### src/rtl/bsearch_engine.sv
// Binary-search controller over a sorted external synchronous RAM.
// Reports found/loc/probes and supports ascending or descending order and any read latency.
module bsearch_engine #(
  parameter int unsigned DATA_W   = 8,
  parameter int unsigned ADDR_W   = 5,
  parameter int unsigned READ_LAT = 1
) (
  input  logic              clk,
  input  logic              reset,
  input  logic              start,
  input  logic              descending,
  input  logic [DATA_W-1:0] target,
  output logic [ADDR_W-1:0] mem_addr,
  input  logic [DATA_W-1:0] mem_rdata,
  output logic              busy,
  output logic              done,
  output logic              found,
  output logic [ADDR_W-1:0] loc,
  output logic [ADDR_W:0]   probes
);

  localparam int unsigned CNT_W = (READ_LAT > 1) ? $clog2(READ_LAT) : 1;
  localparam logic [ADDR_W-1:0] ADDR_MAX = {ADDR_W{1'b1}};

  localparam logic [2:0] S_IDLE    = 3'd0;
  localparam logic [2:0] S_SETUP   = 3'd1;
  localparam logic [2:0] S_WAIT    = 3'd2;
  localparam logic [2:0] S_COMPARE = 3'd3;
  localparam logic [2:0] S_DONE    = 3'd4;

  logic [2:0]        state, next_state;
  logic [ADDR_W-1:0] lo, hi, mid;
  logic [ADDR_W:0]   mid_sum;
  logic [CNT_W-1:0]  cnt;
  logic [DATA_W-1:0] tgt;
  logic              desc;
  logic              hit, go_lower, exhausted;

  // Midpoint and compare decision; mem_addr holds the current probe address
  always_comb begin
    mid_sum   = {1'b0, lo} + {1'b0, hi};
    mid       = ADDR_W'(mid_sum >> 1);
    hit       = (mem_rdata == tgt);
    go_lower  = desc ? (tgt > mem_rdata) : (tgt < mem_rdata);
    exhausted = go_lower ? (mem_addr == lo) : (mem_addr == hi);
  end

  // Next-state logic
  always_comb begin
    next_state = state;
    case (state)
      S_IDLE:    if (start) next_state = S_SETUP;
      S_SETUP:   next_state = S_WAIT;
      S_WAIT:    if (cnt == '0) next_state = S_COMPARE;
      S_COMPARE: next_state = (hit || exhausted) ? S_DONE : S_SETUP;
      S_DONE:    if (!start) next_state = S_IDLE;
      default:   next_state = S_IDLE;
    endcase
  end

  // State register, datapath and registered outputs
  always_ff @(posedge clk) begin
    if (reset) begin
      state    <= S_IDLE;
      mem_addr <= '0;
      busy     <= 1'b0;
      done     <= 1'b0;
      found    <= 1'b0;
      loc      <= '0;
      probes   <= '0;
      lo       <= '0;
      hi       <= ADDR_MAX;
      cnt      <= '0;
      tgt      <= '0;
      desc     <= 1'b0;
    end else begin
      state <= next_state;
      busy  <= (next_state == S_SETUP) || (next_state == S_WAIT) ||
               (next_state == S_COMPARE);
      done  <= (next_state == S_DONE);
      case (state)
        S_IDLE: begin
          if (start) begin
            tgt    <= target;
            desc   <= descending;
            probes <= '0;
            found  <= 1'b0;
            loc    <= '0;
            lo     <= '0;
            hi     <= ADDR_MAX;
          end
        end
        S_SETUP: begin
          mem_addr <= mid;
          cnt      <= CNT_W'(READ_LAT - 1);
        end
        S_WAIT: begin
          if (cnt != '0) cnt <= cnt - CNT_W'(1);
        end
        S_COMPARE: begin
          probes <= probes + (ADDR_W + 1)'(1);
          if (hit) begin
            found <= 1'b1;
            loc   <= mem_addr;
          end else if (!exhausted) begin
            if (go_lower) hi <= mem_addr - ADDR_W'(1);
            else          lo <= mem_addr + ADDR_W'(1);
          end
        end
        default: ;
      endcase
    end
  end

endmodule

### config.mk
export PLATFORM = asap7
export DESIGN_NAME = bsearch_engine
export DESIGN_NICKNAME = d
export VERILOG_FILES = /design/src/rtl/bsearch_engine.sv
export SDC_FILE = /design/constraint.sdc
export NUM_CORES = 1
export LEC_CHECK = 0
export BUFFER_PORTS_ARGS = -buffer_cell BUFx2_ASAP7_75t_R
export CAP_MARGIN = 30
export CORE_MARGIN = 1.2
export CORE_UTILIZATION = 58
export CORNER = TC
export CTS_CLUSTER_DIAMETER = 30
export DETAILED_ROUTE_END_ITERATION = 12
export PLACE_DENSITY = 0.93
export SLEW_MARGIN = 20
export SYNTH_ARGS = -nofsm -noshare
export SYNTH_HDL_FRONTEND = slang
export SYNTH_SLANG_ARGS = --single-unit
### constraint.sdc
# times in ps, capacitances in fF
create_clock -name clk -period 1090 [get_ports clk]
set_clock_uncertainty 15 [all_clocks]
set_input_delay 54.5 -clock clk [delete_from_list [all_inputs] [get_ports clk]]
set_output_delay 54.5 -clock clk [all_outputs]
set_load 5 [all_outputs]
==> results.sh <==
export IMPL_cts_path_max_buffers=2
export IMPL_core_um2=63.00
export IMPL_grt_overflow_total=0
export IMPL_diodes=0
export IMPL_ys_flop_type="DFFHQNx1"
export IMPL_io_buffers=38
export IMPL_yosysWarnings=1
export IMPL_drc_errors=0
export IMPL_synth_comb_area_leader="simple AND/OR/NAND/NOR gates"
export IMPL_via_count=2774
export IMPL_insertion_delay_ps=55
export IMPL_tns_ps=0
export IMPL_fin_nets=358
export IMPL_placed_cell_area_um2=41.07
export IMPL_status="finished clean"
export IMPL_chipWidth_um=10.50
export IMPL_max_cap_violations=0
export IMPL_wl_per_cell_um=1.798
export IMPL_routed_via_density=7.077
export IMPL_rows=29
export IMPL_max_slew_margin_pct=36.75
export IMPL_hold_buffers=0
export IMPL_dr_first_iter_drc_count=46
export IMPL_cp_start_kind="register"
export IMPL_cts_buffers=5
export IMPL_fin_area_um2=41.58
export IMPL_finalCriticalPeriod_ps=514.2
export IMPL_final_util_pct=66.00
export IMPL_ir_drop_v=0.0007191
export IMPL_required_ps=1115
export IMPL_drive_gt1_share_pct=38.92
export IMPL_ctsRootBufferMaster="BUFx2"
export IMPL_fin_crit_sh_pct=47.17
export IMPL_grt_pass1_wl_um=1165
export IMPL_yosys_top_cells_area="DFFHQNx1 (31%), NAND2x1 (6.7%), OA211x2 (5.8%)"
export IMPL_criticalPathCategory="register to register"
export IMPL_synth_top_area_cell="DFFHQNx1"
export IMPL_first_pass_iters=4
export IMPL_synthAdderAreaFrac_pct=2.839
export IMPL_grtUsageTotal_pct=8.003
export IMPL_ios=39
export IMPL_hpwl_um=528
export IMPL_grt_max_degree=30
export IMPL_ctsResizeCount=0
export IMPL_hold_viol=0
export IMPL_dieArea_um2=110.1
export IMPL_slew_violations=0
export IMPL_yosys_area_share_simple_pct=27.27
export IMPL_postCtsSetupRepairBufs=0
export IMPL_die_y_um=10.50
export IMPL_wirelength_um=705
export IMPL_synth_xor_area_share_pct=8.170
export IMPL_start_util_pct=60.33
export IMPL_synthCells=306
export IMPL_ys_seq_area_share_pct=30.69
export IMPL_power_density_nw_per_um2=2617
export IMPL_cp_end_kind="register"
export IMPL_cp_max_fo=9
export IMPL_hp_class="input port to register"
export IMPL_synth_nets=330
export IMPL_cts_tree="built"
export IMPL_synth_area_per_cell_um2=0.1242
export IMPL_ys_ff_latch=40
export IMPL_p_leak_nw=36.46
export IMPL_cts_clk_slew_worst_paths_ps=38
export IMPL_place_congestion=0.5590
export IMPL_grt_pass1_vias=2606
export IMPL_arrival_ps=539
export IMPL_async_flop_share_pct=0
export IMPL_area_growth_syn_to_layout_pct=9.398
export IMPL_synth_compound_area_share_pct=22.63
export IMPL_syn_cell_area_um2=38.01
export IMPL_antenna_left=0
export IMPL_clock_sinks=40
export IMPL_setup_viol_count_final=0
export IMPL_synth_top_area_share_pct=30.69
export IMPL_h_tree_depth=2
export IMPL_fmax_ghz=1.945
export IMPL_worst_pin_slew_ps=202.4
export IMPL_synth_cell_types=35
export IMPL_rsz0062_at_grt="no"
kinds of logic after synthesis:
kind of cell,Yosys count
xor gates and xnor gates,19
DFF,40
buffers and inverters,58
and+or+nand+nor,112
AOI/OAI and AO/OA,71
adders and majority gates,6
area by class of cell:
class / instances / area, µm²
clock inverters: 2 / 0.1458
repair buffers: 38 / 2.770
flip-flops and latches: 40 / 11.66
fillers: 325 / 21.42
multi-input cells: 208 / 23.15
clock buffers: 5 / 0.3645
inverters: 41 / 1.793
well taps: 58 / 1.691
per-stage QoR:
| step | hold slack, ps | total power [W] | std cells | setup WS [ps] |
|---|---|---|---|---|
| CTS | 8.980 | 0.0001088 | 392 | 579.8 |
| finish | 9.679 | 0.0001088 | 392 | 575.8 |
| global placement | 53.39 | 0.00008967 | 385 | 595.2 |
| global route | 5.926 | 0.0001122 | 392 | 562.4 |
| detailed placement | 55.86 | 0.00009009 | 385 | 585.0 |
| floorplan | 50.71 | 0.00008645 | 306 | 625.2 |
cells in the mapped netlist (2+ instances only):
cell	count
NOR2x1	11
OR5x1	3
OR4x1	10
BUFx6f	2
OR3x1	11
AOI21x1	4
OA22x2	2
BUFx2	14
DFFHQNx1	40
NAND3x1	2
AND3x1	11
XOR2x2	5
XNOR2x1	4
AOI22x1	2
AND4x1	5
NAND2x1	29
AOI211x1	2
OAI21x1	6
OA33x2	2
OA211x2	19
FAx1	4
OA222x2	2
OR2x2	12
OA21x2	12
MAJx2	2
AO21x1	11
OAI22x1	7
XNOR2x2	10
AND2x2	16
INVx1	41
worst max-delay path, cell delays in order, from the launching register on:
cell	delay (ps)
DFFHQNx1	78
XNOR2x1	30
OR4x1	63
AOI21x1	55
OR3x1	55
NAND2x2	29
OA211x2	39
OA211x2	38
AO21x1	31
OR5x1	51
OAI21x1	10
path summary, 6_finish.rpt:
| path | from | endpoint | slack (ps) | cells after the start |
|---|---|---|---|---|
| setup reg to reg | tgt[6] | lo[3] | 576 | 10 |
| hold reg to reg | loc[3] | loc[3] | 54 | 2 |
| hold / removal | target[6] | tgt[6] | 10 | 2 |
| setup / recovery | tgt[6] | lo[3] | 576 | 10 |
placed cells by master, fill, tap and decap left out, types with 11 or more instances in the layout:
cell	netlist	final
AO21x1	11	11
OR2x2	12	12
OA211x2	19	19
AND2x2	16	16
NOR2x1	11	11
NAND2x1	29	29
INVx1	41	41
OA21x2	12	12
AND3x1	11	11
OR3x1	11	11
BUFx2	14	43
DFFHQNx1	40	40
report_power, final:
group / leakage [nW] / switching, W / internal, W
Combinational: 27.1 / 0.0000188 / 0.0000184
Sequential: 8.84 / 0.00000427 / 0.0000469
Clock: 0.495 / 0.0000149 / 0.00000548
Total: 36.5 / 0.0000380 / 0.0000708
flip-flops by register name, indices dropped and copies added (netlist names):
signal    flops
busy          1
desc          1
done          1
found         1
hi            5
lo            5
loc           5
mem_addr      5
probes        6
state         2
tgt           8
layer usage:
layer / vias up / wire length [µm] / track usage, %
M7: - / 0 / 0
M6: 0 / 0 / 0
M5: 0 / 25 / 2.274
M4: 31 / 78 / 2.813
M3: 197 / 348 / 15.95
M2: 1465 / 253 / 17.81
M1: 1081 / - / -
Power figures use the tool's default switching activity.
